### src/rtl/wb_stage.sv
// Writeback stage of the 5-stage RV32I pipeline.
// Selects the write value (ALU result, aligned/extended load data or PC+4)
// and drives one registered regfile write per retiring instruction. Holds
// the upstream pipeline while a load response is outstanding.
// Optional feature: define WB_RETIRE_CNT_EN to add the retire_cnt_o counter.
module wb_stage #(
    parameter int unsigned XLEN  = 32,
    parameter int unsigned CNT_W = 64
) (
    input  logic            clk_i,
    input  logic            rst_ni,
    input  logic            mem_valid_i,
    input  logic [XLEN-1:0] mem_pc_i,
    input  logic [XLEN-1:0] mem_alu_i,
    input  logic [31:0]     mem_inst_i,
    input  logic            mem_wren_i,
    input  logic [1:0]      mem_wb_sel_i,
    input  logic [XLEN-1:0] ld_data_i,
    input  logic            ld_valid_i,
    input  logic            flush_i,
    output logic            stall_o,
    output logic            rd_wren,
    output logic [4:0]      rd_addr,
    output logic [XLEN-1:0] rd_data,
    output logic            retire_o
`ifdef WB_RETIRE_CNT_EN
    ,
    output logic [CNT_W-1:0] retire_cnt_o
`endif
);

    typedef enum logic {
        StIdle,
        StLoadWait
    } state_e;

    state_e          state_q;
    logic [4:0]      pend_rd_q;
    logic            pend_wren_q;
    logic [2:0]      pend_funct3_q;
    logic [1:0]      pend_off_q;

    logic [4:0]      inst_rd;
    logic [2:0]      inst_funct3;
    logic            accept;
    logic [XLEN-1:0] direct_val;
    logic [7:0]      ld_byte;
    logic [15:0]     ld_half;
    logic [XLEN-1:0] ld_ext;

    // Opcode and the upper immediate/funct7 bits carry no information here.
    logic unused_inst;
    assign unused_inst = ^{mem_inst_i[31:15], mem_inst_i[6:0]};

    assign inst_rd     = mem_inst_i[11:7];
    assign inst_funct3 = mem_inst_i[14:12];

    // MEM is held for the whole time a load response is outstanding.
    assign stall_o = (state_q == StLoadWait);
    assign accept  = mem_valid_i & ~stall_o & ~flush_i;

    // Non-load write value: PC+4 for jumps, ALU result otherwise.
    always_comb begin
        direct_val = mem_alu_i;
        if (mem_wb_sel_i == 2'b10) begin
            direct_val = mem_pc_i + {{(XLEN-3){1'b0}}, 3'd4};
        end
    end

    // Align and extend the returned word using the latched funct3/offset.
    always_comb begin
        ld_byte = ld_data_i[7:0];
        unique case (pend_off_q)
            2'd0: ld_byte = ld_data_i[7:0];
            2'd1: ld_byte = ld_data_i[15:8];
            2'd2: ld_byte = ld_data_i[23:16];
            2'd3: ld_byte = ld_data_i[31:24];
            default: ld_byte = ld_data_i[7:0];
        endcase
        // Halfword ignores off[0]: misaligned LH/LHU are not trapped here.
        ld_half = pend_off_q[1] ? ld_data_i[31:16] : ld_data_i[15:0];
        case (pend_funct3_q)
            3'b000:  ld_ext = {{(XLEN-8){ld_byte[7]}}, ld_byte};
            3'b100:  ld_ext = {{(XLEN-8){1'b0}}, ld_byte};
            3'b001:  ld_ext = {{(XLEN-16){ld_half[15]}}, ld_half};
            3'b101:  ld_ext = {{(XLEN-16){1'b0}}, ld_half};
            default: ld_ext = ld_data_i;
        endcase
    end

    // Writeback FSM with registered regfile port and retire pulse.
    always_ff @(posedge clk_i) begin
        if (!rst_ni) begin
            state_q       <= StIdle;
            pend_rd_q     <= 5'd0;
            pend_wren_q   <= 1'b0;
            pend_funct3_q <= 3'd0;
            pend_off_q    <= 2'd0;
            rd_wren       <= 1'b0;
            rd_addr       <= 5'd0;
            rd_data       <= '0;
            retire_o      <= 1'b0;
        end else begin
            rd_wren  <= 1'b0;
            retire_o <= 1'b0;
            unique case (state_q)
                StIdle: begin
                    if (accept) begin
                        if (mem_wb_sel_i == 2'b01) begin
                            pend_rd_q     <= inst_rd;
                            pend_wren_q   <= mem_wren_i;
                            pend_funct3_q <= inst_funct3;
                            pend_off_q    <= mem_alu_i[1:0];
                            state_q       <= StLoadWait;
                        end else begin
                            rd_wren  <= mem_wren_i & (inst_rd != 5'd0);
                            rd_addr  <= inst_rd;
                            rd_data  <= direct_val;
                            retire_o <= 1'b1;
                        end
                    end
                end
                StLoadWait: begin
                    // Flush wins over a same-cycle response; the data is dropped.
                    if (flush_i) begin
                        state_q <= StIdle;
                    end else if (ld_valid_i) begin
                        rd_wren  <= pend_wren_q & (pend_rd_q != 5'd0);
                        rd_addr  <= pend_rd_q;
                        rd_data  <= ld_ext;
                        retire_o <= 1'b1;
                        state_q  <= StIdle;
                    end
                end
                default: state_q <= StIdle;
            endcase
        end
    end

`ifdef WB_RETIRE_CNT_EN
    // Count cycles with retire_o high; wraps naturally at 2^CNT_W.
    always_ff @(posedge clk_i) begin
        if (!rst_ni) begin
            retire_cnt_o <= '0;
        end else if (retire_o) begin
            retire_cnt_o <= retire_cnt_o + {{(CNT_W-1){1'b0}}, 1'b1};
        end
    end
`endif

endmodule

### config.mk
export PLATFORM = asap7
export DESIGN_NAME = wb_stage
export DESIGN_NICKNAME = d
export VERILOG_FILES = /design/src/rtl/wb_stage.sv
export SDC_FILE = /design/constraint.sdc
export NUM_CORES = 1
export LEC_CHECK = 0
export CAP_MARGIN = 5
export CELL_PAD_IN_SITES_DETAIL_PLACEMENT = 2
export CELL_PAD_IN_SITES_GLOBAL_PLACEMENT = 2
export CORE_UTILIZATION = 34
export CORNER = TC
export CTS_BUF_LIST = BUFx16f_ASAP7_75t_R
export CTS_CLUSTER_DIAMETER = 40
export CTS_CLUSTER_SIZE = 8
export DETAILED_ROUTE_END_ITERATION = 8
export DONT_BUFFER_PORTS = 1
export PLACE_DENSITY = 0.86
export SYNTH_ARGS = -nofsm -noshare
export SYNTH_HDL_FRONTEND = slang
export SYNTH_SLANG_ARGS = --single-unit
### constraint.sdc
# times in ps, capacitances in fF
create_clock -name clk_i -period 260 [get_ports clk_i]
set_input_delay 52 -clock clk_i [delete_from_list [all_inputs] [get_ports clk_i]]
set_output_delay 52 -clock clk_i [all_outputs]
set_load 0.5 [all_outputs]
==> summary.log, run 1 <==
INFO  outcome        status=complete, but fails checks
INFO  outcome        failing_checks=negative setup slack
INFO  clock_network  tritoncts=done
INFO  sta            hold_violations=0
INFO  floorplan      boundaryPins=176
INFO  finish         finish.net_count=660
INFO  routing        drt_iter0_markers=85
INFO  sta            period_minus_slack=297ps
INFO  finish         multi_input_area=40.5squm
INFO  global_route   track_usage=10.4%
INFO  worst_setup_path timing.critical_path.depth=7
INFO  sta            final_min_period_over_clock_period=114%
INFO  synth          synthesis.nets=633
INFO  routing        ant_nets=0
INFO  worst_hold_path hold_path_startpoint=flush_i
INFO  place          post-place-cells=607
INFO  clock_network  clkSlewWorstSetupHoldPaths=14ps
INFO  clock_network  cts.htree.levels=2
INFO  worst_setup_path worst_setup_path_end_kind=flop
INFO  routing        routed.top_layer=M5
INFO  floorplan      die_outline_area=233squm
INFO  routing        firstDrtPassIters=4
INFO  place          detailed_place_hpwl=1660um
INFO  place          portBuffers=0
INFO  finish         post_layout_nonfiller_instances=621
INFO  global_route   gr_overflow_total=0
INFO  clock_network  cell_chosen_for_the_clock_root=BUFx16f_ASAP7_75t_R
INFO  sta            worst_clock_skew=3.42ps
INFO  synth          dominantRegCellSynth=DFFHQNx1_ASAP7_75t_R
INFO  worst_setup_path required=297ps
INFO  global_route   vias_in_the_first_global_route=4998
INFO  synth          synth_sequential_area_ratio=24.8%
INFO  sta            fin_setup_tns=-659ps
INFO  worst_setup_path critical_path_arrival=334ps
INFO  sta            fmax=3370MHz
INFO  finish         final_cell_area=68.5squm
INFO  clock_network  hold_buffers=0
INFO  synth          synth-warning-count=1
INFO  worst_setup_path depth_of_the_most_critical_reg_to_reg_path=7
INFO  floorplan      die_h=15.3um
INFO  worst_setup_path regToRegStartpoint=pend_off_q[1]
INFO  clock_network  clock_sinks=51
INFO  floorplan      rows=48
INFO  finish         finish.utilization=40.0%
INFO  floorplan      initial_utilization=34.9%
INFO  worst_setup_path endpoint=rd_data[15]
INFO  finish         mostFrequentLayoutCell=INVx1_ASAP7_75t_R
INFO  synth          mean_syn_cell_area=0.120squm
INFO  global_route   maximum_number_of_pins_on_one_net_before_global_route_repair=37
INFO  synth          yosys_register_bits=51
INFO  power          design_power_total=0.653mW
INFO  clock_network  worst_skew_pair.late_latency=42ps
INFO  floorplan      coreArea=171squm
INFO  routing        detail_route.wirelength.m2=688um
INFO  synth          ys_types=38
INFO  finish         filler_cell_count=1014
INFO  clock_network  clk_path_buf_depth=2
INFO  worst_setup_path critical_path.startpoint=pend_off_q[1]
INFO  job            timing.max_cap.violations=0
INFO  global_route   grt_first_pass_wirelength=2940um
INFO  finish         share_of_final_layout_standard_cells_stronger_than_drive_strength_1=45.0%
INFO  routing        detailroute.via_count=5120
INFO  synth          netlist_area=59.9squm
INFO  place          detailedPlace.worstSlack=-42.1ps
INFO  worst_setup_path critical-path-slowest-cell=DFFHQNx1_ASAP7_75t_R
INFO  sta            worst_pin_slew=90.7ps
INFO  floorplan      floorplan.die.width=15.3um
INFO  finish         layout.cells.most_common_list=INVx1_ASAP7_75t_R (56), DFFHQNx1_ASAP7_75t_R (50), AO21x1_ASAP7_75t_R (45)
INFO  worst_hold_path min-delay-path-class=in -> reg
INFO  sta            final-max-slew-violation-count=0
INFO  worst_setup_path crit_fanout=5
INFO  worst_setup_path cp_cell_sequence=AND2x2 > AO21x1 > AO32x1 > BUFx3 > AO222x2 > AO221x1 > OA211x2
INFO  place          placed_cell_area=65.1squm
INFO  worst_setup_path reg_to_reg_setup_timing_slack=-37ps
INFO  routing        detailroute.wirelength.m4=255um
INFO  power          worst_ir_drop_vdd=3950uV
INFO  worst_setup_path regToRegEndpoint=rd_data[15]
INFO  finish         antennaDiodeCount=0
INFO  routing        drt-wirelength-per-cell=3.28um
INFO  worst_setup_path critical_path_buf_inv_count=1
INFO  routing        detail_route.wirelength=2040um
INFO  finish         register_area=14.9squm
INFO  sta            post-route-worst-setup-slack=-36.9ps
INFO  sta            worst_hold_slack=19.3ps
INFO  worst_setup_path timing.setup.critical_path_class=reg -> reg
INFO  routing        drcViolationCount=0
INFO  place          gpl.final_weighted_congestion=0.574
INFO  power          leakage_power_of_the_design=64.0nW
INFO  clock_network  cts_inserted_buffers=5
INFO  worst_setup_path critPathMaxStageDelay=64ps
INFO  synth          syn-instance-count=497
INFO  power          pwr_density_cell=9530nW/um^2
INFO  routing        detailroute.wirelength.m3=939um
INFO  worst_setup_path worstSetupStartpointType=flop
INFO  synth          ys_async_sr_fraction=0%
INFO  routing        vias_per_inst=8.24
INFO  sta            slew-limit-headroom=71.7%
INFO  sta            final_setup_viols=30
INFO  worst_setup_path top_cell_family_by_delay_on_the_critical_path=compound AO/OA/AOI/OAI gates
INFO  sta            grt_setup_unrepaired=yes
INFO  finish         area.growth.synth_to_final=14.4%
-- cell usage after synthesis, types with 6 or more instances --
library cell	number	share of area, %
INVx1_ASAP7_75t_R	57	4.2
DFFHQNx1_ASAP7_75t_R	51	25
AO21x1_ASAP7_75t_R	47	6.9
OA211x2_ASAP7_75t_R	42	8.2
NAND2x1_ASAP7_75t_R	35	5.1
AND2x2_ASAP7_75t_R	33	4.8
OA21x2_ASAP7_75t_R	33	5.6
BUFx2_ASAP7_75t_R	27	3.3
AND3x1_ASAP7_75t_R	16	2.3
AND4x1_ASAP7_75t_R	16	2.7
AO221x1_ASAP7_75t_R	15	3.7
XNOR2x2_ASAP7_75t_R	14	3.7
AO32x1_ASAP7_75t_R	10	1.9
AND5x1_ASAP7_75t_R	8	1.6
XOR2x2_ASAP7_75t_R	8	2.1
AND4x2_ASAP7_75t_R	7	1.4
OA22x2_ASAP7_75t_R	7	1.7
OR3x1_ASAP7_75t_R	7	1.0
OR4x1_ASAP7_75t_R	6	1.0
-- worst min path at each step --
stage / cells past startpoint / slack [ps] / to
after global routing: 2 / 15 / stall_o
after floorplan: 1 / 56 / rd_addr[0]
after global placement: 1 / 59 / rd_addr[2]
final: 2 / 19 / stall_o
after CTS: 2 / 20 / stall_o
after detailed placement: 1 / 59 / rd_addr[2]
-- layer usage --
| metal | GRT usage [%] | vias up |
|---|---|---|
| M5 | 3.70 | 0 |
| M6 | 0 | 0 |
| M4 | 5.12 | 108 |
| M7 | 0 | - |
| M2 | 20.9 | 2768 |
| M1 | - | 1880 |
| M3 | 21.0 | 364 |
-- cells by family after synthesis --
kind of cell / count (synthesis) / share of synthesized area [%]
buf+inv: 94 / 9.40
compound gates: 187 / 36.7
simple gates: 140 / 22.3
flops: 51 / 24.8
xor+xnor: 25 / 6.77
-- final cells by class --
| cell class | count | share of cell area, % |
|---|---|---|
| Clock inverter | 3 | 0.426 |
| Tap cell | 96 | 4.09 |
| Clock buffer | 5 | 2.34 |
| Inverter | 57 | 3.66 |
| Sequential cell | 51 | 21.7 |
| Multi-Input combinational cell | 352 | 59.1 |
| Timing Repair Buffer | 57 | 8.64 |
-- power breakdown --
group          total, mW  internal [mW]  switching (mW)
logic              0.155         0.0865          0.0686
clock network      0.239          0.140          0.0985
registers          0.259          0.253         0.00605
total              0.653          0.479           0.173
-- registers in the layout, summed over array words and instances, names as in the netlist --
register	flops
rd_wren	1
pend_off_q	2
pend_wren_q	1
rd_addr	5
rd_data	32
retire_o	1
pend_rd_q	5
pend_funct3_q	3
stall_o	1
-- repair_timing --
item | 4_1_cts | 5_1_grt
pin swaps | 35 | 27
endpoints found under the hold margin | 0 | 0
cloned | 0 | 0
setup endpoints to repair | 31 | 37
gates resized for setup | 15 | 8
setup buffers | 4 | 2
No activity file was read; power rests on OpenSTA's default activity.
==> run 2, diff against run 1 <==
--- a/config.mk
+++ b/config.mk
@@ -15,7 +15,7 @@
 export CTS_CLUSTER_SIZE = 8
 export DETAILED_ROUTE_END_ITERATION = 8
 export DONT_BUFFER_PORTS = 1
-export PLACE_DENSITY = 0.86
+export PLACE_DENSITY_LB_ADDON = 0.1
 export SYNTH_ARGS = -nofsm -noshare
 export SYNTH_HDL_FRONTEND = slang
 export SYNTH_SLANG_ARGS = --single-unit
==> run 2 against run 1 <==
  * Largest cell class unchanged
  * Clock skew is essentially flat
  * Largest power group unchanged
  * Clock power increased by 2%
  * Sequential power hardly changed
  * Die area unchanged
  * The flow still finishes with violations (negative setup slack)
  * Non-clock buffer count did not move
  * Highest routed layer unchanged
  * Sequential cell count unchanged
  * Wire length decreased by 2.5%
  * Via count fell by 1.2%
==> summary.log, run 2 (synthesis gave the netlist of run 1 again) <==
INFO  worst_hold_path hold_path_startpoint=ld_valid_i
INFO  routing        drt_iter0_markers=139
INFO  outcome        failing_checks=negative setup slack
INFO  place          portBuffers=0
INFO  sta            period_minus_slack=297ps
INFO  power          leakage_power_of_the_design=63.0nW
INFO  worst_setup_path worstSetupStartpointType=flop
INFO  floorplan      coreArea=171squm
INFO  sta            hold_violations=0
INFO  place          post-place-cells=613
INFO  sta            worst_clock_skew=3.38ps
INFO  finish         max_flop_register=rd_data
INFO  clock_network  worst_skew_pair.late_latency=43ps
INFO  finish         finish.utilization=39.8%
INFO  job            timing.max_cap.violations=0
INFO  routing        firstDrtPassIters=4
INFO  worst_setup_path crit_fanout=6
INFO  global_route   gr_overflow_total=0
INFO  floorplan      floorplan.die.width=15.3um
INFO  worst_setup_path critical-path-slowest-cell=DFFHQNx1_ASAP7_75t_R
INFO  finish         multi_input_area=40.0squm
INFO  floorplan      boundaryPins=176
INFO  sta            final-max-slew-violation-count=0
INFO  sta            worst_pin_slew=89.9ps
INFO  sta            final_min_period_over_clock_period=114%
INFO  sta            fmax=3370MHz
INFO  clock_network  cts_inserted_buffers=5
INFO  worst_setup_path regToRegStartpoint=pend_off_q[1]
INFO  floorplan      initial_utilization=34.9%
INFO  global_route   maximum_number_of_pins_on_one_net_before_global_route_repair=35
INFO  finish         area.growth.synth_to_final=13.9%
INFO  sta            final_setup_viols=24
INFO  finish         post_layout_nonfiller_instances=621
INFO  worst_setup_path worst_setup_path_end_kind=flop
INFO  worst_setup_path top_cell_family_by_delay_on_the_critical_path=compound AO/OA/AOI/OAI gates
INFO  power          worst_ir_drop_vdd=3490uV
INFO  sta            worst_hold_slack=18.6ps
INFO  finish         biggestRegsByFlops=rd_data x32, pend_rd_q x5, rd_addr x5
INFO  clock_network  tritoncts=done
INFO  routing        ant_nets=0
INFO  power          pwr_density_cell=9580nW/um^2
INFO  finish         finish.net_count=660
INFO  worst_setup_path timing.setup.critical_path_class=reg -> reg
INFO  floorplan      die_outline_area=233squm
INFO  clock_network  clkSlewWorstSetupHoldPaths=15ps
INFO  outcome        status=complete, but fails checks
INFO  worst_hold_path min-delay-path-class=in -> reg
INFO  finish         antennaDiodeCount=0
INFO  clock_network  hold_buffers=0
INFO  global_route   grt_first_pass_wirelength=2870um
INFO  sta            grt_setup_unrepaired=yes
INFO  routing        vias_per_inst=8.15
INFO  routing        detail_route.wirelength=1990um
INFO  routing        drcViolationCount=0
INFO  routing        drt-wirelength-per-cell=3.20um
INFO  worst_setup_path critical_path_arrival=334ps
INFO  finish         mostFrequentLayoutCell=INVx1_ASAP7_75t_R
INFO  finish         share_of_final_layout_standard_cells_stronger_than_drive_strength_1=45.0%
INFO  clock_network  clock_sinks=51
INFO  finish         register_area=14.9squm
INFO  worst_setup_path required=297ps
INFO  global_route   track_usage=10.2%
INFO  routing        detailroute.via_count=5059
INFO  finish         largest_reg_flops=32
INFO  clock_network  post-cts-setup-buffers=0
INFO  finish         layout.cells.most_common_list=INVx1_ASAP7_75t_R (55), DFFHQNx1_ASAP7_75t_R (50), AO21x1_ASAP7_75t_R (45)
INFO  finish         filler_cell_count=1063
INFO  worst_setup_path cp_cell_sequence=AND2x2 > AO21x1 > AO32x1 > BUFx6f > AO222x2 > AO221x1 > OA211x2
INFO  floorplan      die_h=15.3um
INFO  global_route   vias_in_the_first_global_route=4988
INFO  worst_setup_path critical_path.startpoint=pend_off_q[1]
INFO  sta            slew-limit-headroom=71.9%
INFO  clock_network  clk_path_buf_depth=2
INFO  place          gpl.final_weighted_congestion=0.572
INFO  clock_network  cell_chosen_for_the_clock_root=BUFx16f_ASAP7_75t_R
INFO  floorplan      rows=48
INFO  place          detailed_place_hpwl=1630um
INFO  worst_setup_path critical_path_buf_inv_count=1
INFO  sta            post-route-worst-setup-slack=-37.1ps
INFO  clock_network  cts.htree.levels=2
INFO  worst_setup_path critPathMaxStageDelay=64ps
## run 2: report_power, final
part	total [mW]	switching, mW	internal, mW
Combinational	0.150	0.0666	0.0835
Sequential	0.258	0.00577	0.253
Clock	0.244	0.103	0.142
Total	0.653	0.175	0.478
## run 2: through the flow
step / area, sq um / total power [mW] / TNS, ps / setup WS, ps
after floorplan: 60.5 / 0.387 / -152 / -22.3
after global placement: 65.8 / 0.413 / -599 / -33.9
after detailed placement: 65.8 / 0.414 / -684 / -37.1
after CTS: 68.1 / 0.657 / -632 / -39.6
after global routing: 68.2 / 0.672 / -831 / -46.1
final: 68.2 / 0.653 / -572 / -37.1
## run 2: cell type report
type / count / area share [%]
multi-input cells: 352 / 58.7
inverters: 57 / 3.70
clock buffers: 5 / 2.35
clock inverters: 3 / 0.791
flip-flops and latches: 51 / 21.8
well taps: 96 / 4.11
repair buffers: 57 / 8.51
## run 2: final timing paths
kind | to | slack, ps | cells after the start
hold reg to reg | rd_addr[2] | 59 | 1
setup reg to reg | rd_data[14] | -37 | 7
hold / removal | stall_o | 19 | 2
setup / recovery | rd_data[14] | -37 | 7
## run 2: repair_timing
item                       4_1_cts  5_1_grt
gates resized for setup          6        3
hold endpoints to repair         0        0
setup endpoints to repair       28       35
pin swaps                       23        5
## run 2: layer usage
metal,global-route usage [%],routed length [um],vias to the layer above
M7,0,0,-
M4,5.48,227,104
M6,0,0,0
M1,-,-,1880
M5,4.09,140,0
M2,21.6,761,2761
M3,19.1,856,314
==> run 3, diff against run 2 <==
==> constraint.sdc (replaced) <==
# times in ps, capacitances in fF
create_clock -name clk_i -period 260 [get_ports clk_i]
set_input_delay 13 -clock clk_i [delete_from_list [all_inputs] [get_ports clk_i]]
set_output_delay 13 -clock clk_i [all_outputs]
set_load 0.5 [all_outputs]
==> run 3 against run 2 <==
  * The flow still finishes with violations (negative setup slack)
  * Non-clock buffer count up 20
  * Count of clock-buffer cells in the layout up 1
  * Combinational power about the same
  * Fmax up 3.2%
  * Sequential power about the same
  * Worst hold slack worse by 12 ps
  * Die area unchanged
  * Global-route usage up 0.15 points
  * Critical path type unchanged
  * Largest cell class unchanged
  * Largest power group is now the clock network
  * Highest routed layer unchanged
==> summary.log, run 3 (synthesis gave the netlist of run 1 again) <==
INFO  worst_hold_path min-delay-path-class=in -> reg
INFO  global_route   gr_overflow_total=0
INFO  worst_setup_path critical_path_arrival=325ps
INFO  clock_network  cts.htree.levels=2
INFO  sta            period_minus_slack=288ps
INFO  finish         antennaDiodeCount=0
INFO  power          design_power_total=0.681mW
INFO  finish         share_of_final_layout_standard_cells_stronger_than_drive_strength_1=46.1%
INFO  power          leakage_power_of_the_design=63.7nW
INFO  clock_network  cell_chosen_for_the_clock_root=BUFx16f_ASAP7_75t_R
INFO  outcome        failing_checks=negative setup slack
INFO  place          gpl.final_weighted_congestion=0.556
INFO  place          placed_cell_area=63.8squm
INFO  outcome        status=complete, but fails checks
INFO  routing        firstDrtPassIters=4
INFO  global_route   grt_first_pass_wirelength=2920um
INFO  routing        drcViolationCount=0
INFO  routing        detailroute.wirelength.m3=888um
INFO  place          detailed_place_hpwl=1650um
INFO  place          portBuffers=0
INFO  routing        detailroute.via_count=5248
INFO  worst_setup_path required=297ps
INFO  sta            post-route-worst-setup-slack=-27.8ps
INFO  finish         largest_reg_flops=32
INFO  global_route   vias_in_the_first_global_route=4989
INFO  sta            final_setup_viols=24
INFO  floorplan      initial_utilization=34.9%
INFO  floorplan      rows=48
INFO  power          pwr_density_cell=9900nW/um^2
INFO  floorplan      die_outline_area=233squm
INFO  clock_network  clk_path_buf_depth=2
INFO  routing        ant_nets=0
INFO  sta            fmax=3470MHz
INFO  finish         finish.net_count=680
INFO  finish         area.growth.synth_to_final=14.9%
INFO  worst_setup_path worstSetupStartpointType=flop
INFO  routing        drt-wirelength-per-cell=3.20um
INFO  finish         layout.cells.most_common_list=INVx1_ASAP7_75t_R (55), DFFHQNx1_ASAP7_75t_R (50), AO21x1_ASAP7_75t_R (44)
INFO  routing        vias_per_inst=8.19
INFO  worst_setup_path worst_setup_path_end_kind=flop
INFO  sta            fin_setup_tns=-429ps
INFO  clock_network  tritoncts=done
INFO  finish         mostFrequentLayoutCell=INVx1_ASAP7_75t_R
INFO  sta            grt_setup_unrepaired=yes
INFO  floorplan      boundaryPins=176
INFO  sta            worst_hold_slack=6.33ps
INFO  job            timing.max_cap.violations=0
INFO  global_route   maximum_number_of_pins_on_one_net_before_global_route_repair=37
INFO  sta            slew-limit-headroom=58.9%
INFO  floorplan      floorplan.die.width=15.3um
INFO  finish         biggestRegsByFlops=rd_data x32, pend_rd_q x5, rd_addr x5
INFO  routing        detail_route.wirelength=2050um
INFO  clock_network  clkSlewWorstSetupHoldPaths=15ps
INFO  sta            worst_pin_slew=131ps
INFO  sta            final-max-slew-violation-count=0
INFO  floorplan      die_h=15.3um
INFO  finish         max_flop_register=rd_data
INFO  sta            worst_clock_skew=3.74ps
INFO  clock_network  worst_skew_pair.late_latency=44ps
INFO  finish         final_cell_area=68.8squm
INFO  power          worst_ir_drop_vdd=3480uV
INFO  routing        detail_route.wirelength.m2=796um
INFO  clock_network  cts_inserted_buffers=5
INFO  sta            hold_violations=0
INFO  routing        detailroute.wirelength.m4=230um
INFO  global_route   track_usage=10.4%
INFO  sta            final_min_period_over_clock_period=111%
INFO  clock_network  clock_sinks=51
INFO  floorplan      coreArea=171squm
INFO  routing        drt_iter0_markers=147
INFO  worst_setup_path timing.setup.critical_path_class=reg -> reg
INFO  worst_setup_path crit_fanout=8
## run 3: cell types whose count changed in the layout (fill, tap and decap cells not counted), sizes merged
cell,delta
BUF,+21
CKINVDC,-1
## run 3: timing repair
item / 4_1_cts / 5_1_grt
setup endpoints to repair: 27 / 33
hold endpoints to repair: 35 / 10
pin swaps: 9 / 4
hold buffers: 30 / 2
setup buffers: 5 / 1
gates resized for setup: 3 / 3
## run 3: final cells by class
| cell class | count | area [sq um] |
|---|---|---|
| multi-input combinational | 352 | 39.5 |
| fill | 1079 | 103 |
| sequential | 51 | 14.9 |
| inverter | 57 | 2.52 |
| tap | 96 | 2.80 |
| timing repair buffer | 77 | 6.91 |
| clock inverter | 2 | 0.248 |
| clock buffer | 6 | 1.92 |
## run 3: path summary, 6_finish.rpt
kind | start | endpoint | slack (ps) | cells after the start
max reg2reg | pend_off_q[1] | rd_data[12] | -28 | 7
max | pend_off_q[1] | rd_data[12] | -28 | 7
min | rst_ni | rd_data[28] | 6 | 2
min reg2reg | rd_addr[4] | rd_addr[4] | 58 | 1
## run 3: worst max-delay path: stages, from the launching register on
cell	delay, ps
DFFHQNx1_ASAP7_75t_R	64
AND2x2_ASAP7_75t_R	29
AO21x1_ASAP7_75t_R	24
AO32x1_ASAP7_75t_R	36
BUFx6f_ASAP7_75t_R	23
AO222x2_ASAP7_75t_R	39
AO221x1_ASAP7_75t_R	30
OA211x2_ASAP7_75t_R	35
## run 3: routing by layer
metal / GRT usage [%] / share of wire [%]
M5: 3.88 / 6.6
M2: 22.5 / 39
M7: 0 / 0
M4: 5.44 / 11
M6: 0 / 0
M3: 19.2 / 43
## run 3: through the flow
stage	cells	utilization [%]	setup slack, ps
floorplan	497	-	-17.2
global placement	597	37.2	-26.1
detailed placement	597	37.2	-34.2
CTS	639	40.0	-27.9
global route	641	40.1	-35.5
finish	641	40.1	-27.8
## run 3: power breakdown
| group | internal (mW) | total (mW) | switching, mW |
|---|---|---|---|
| combinational | 0.0839 | 0.153 | 0.0693 |
| clock | 0.165 | 0.269 | 0.104 |
| sequential | 0.253 | 0.258 | 0.00592 |
| total | 0.502 | 0.681 | 0.179 |
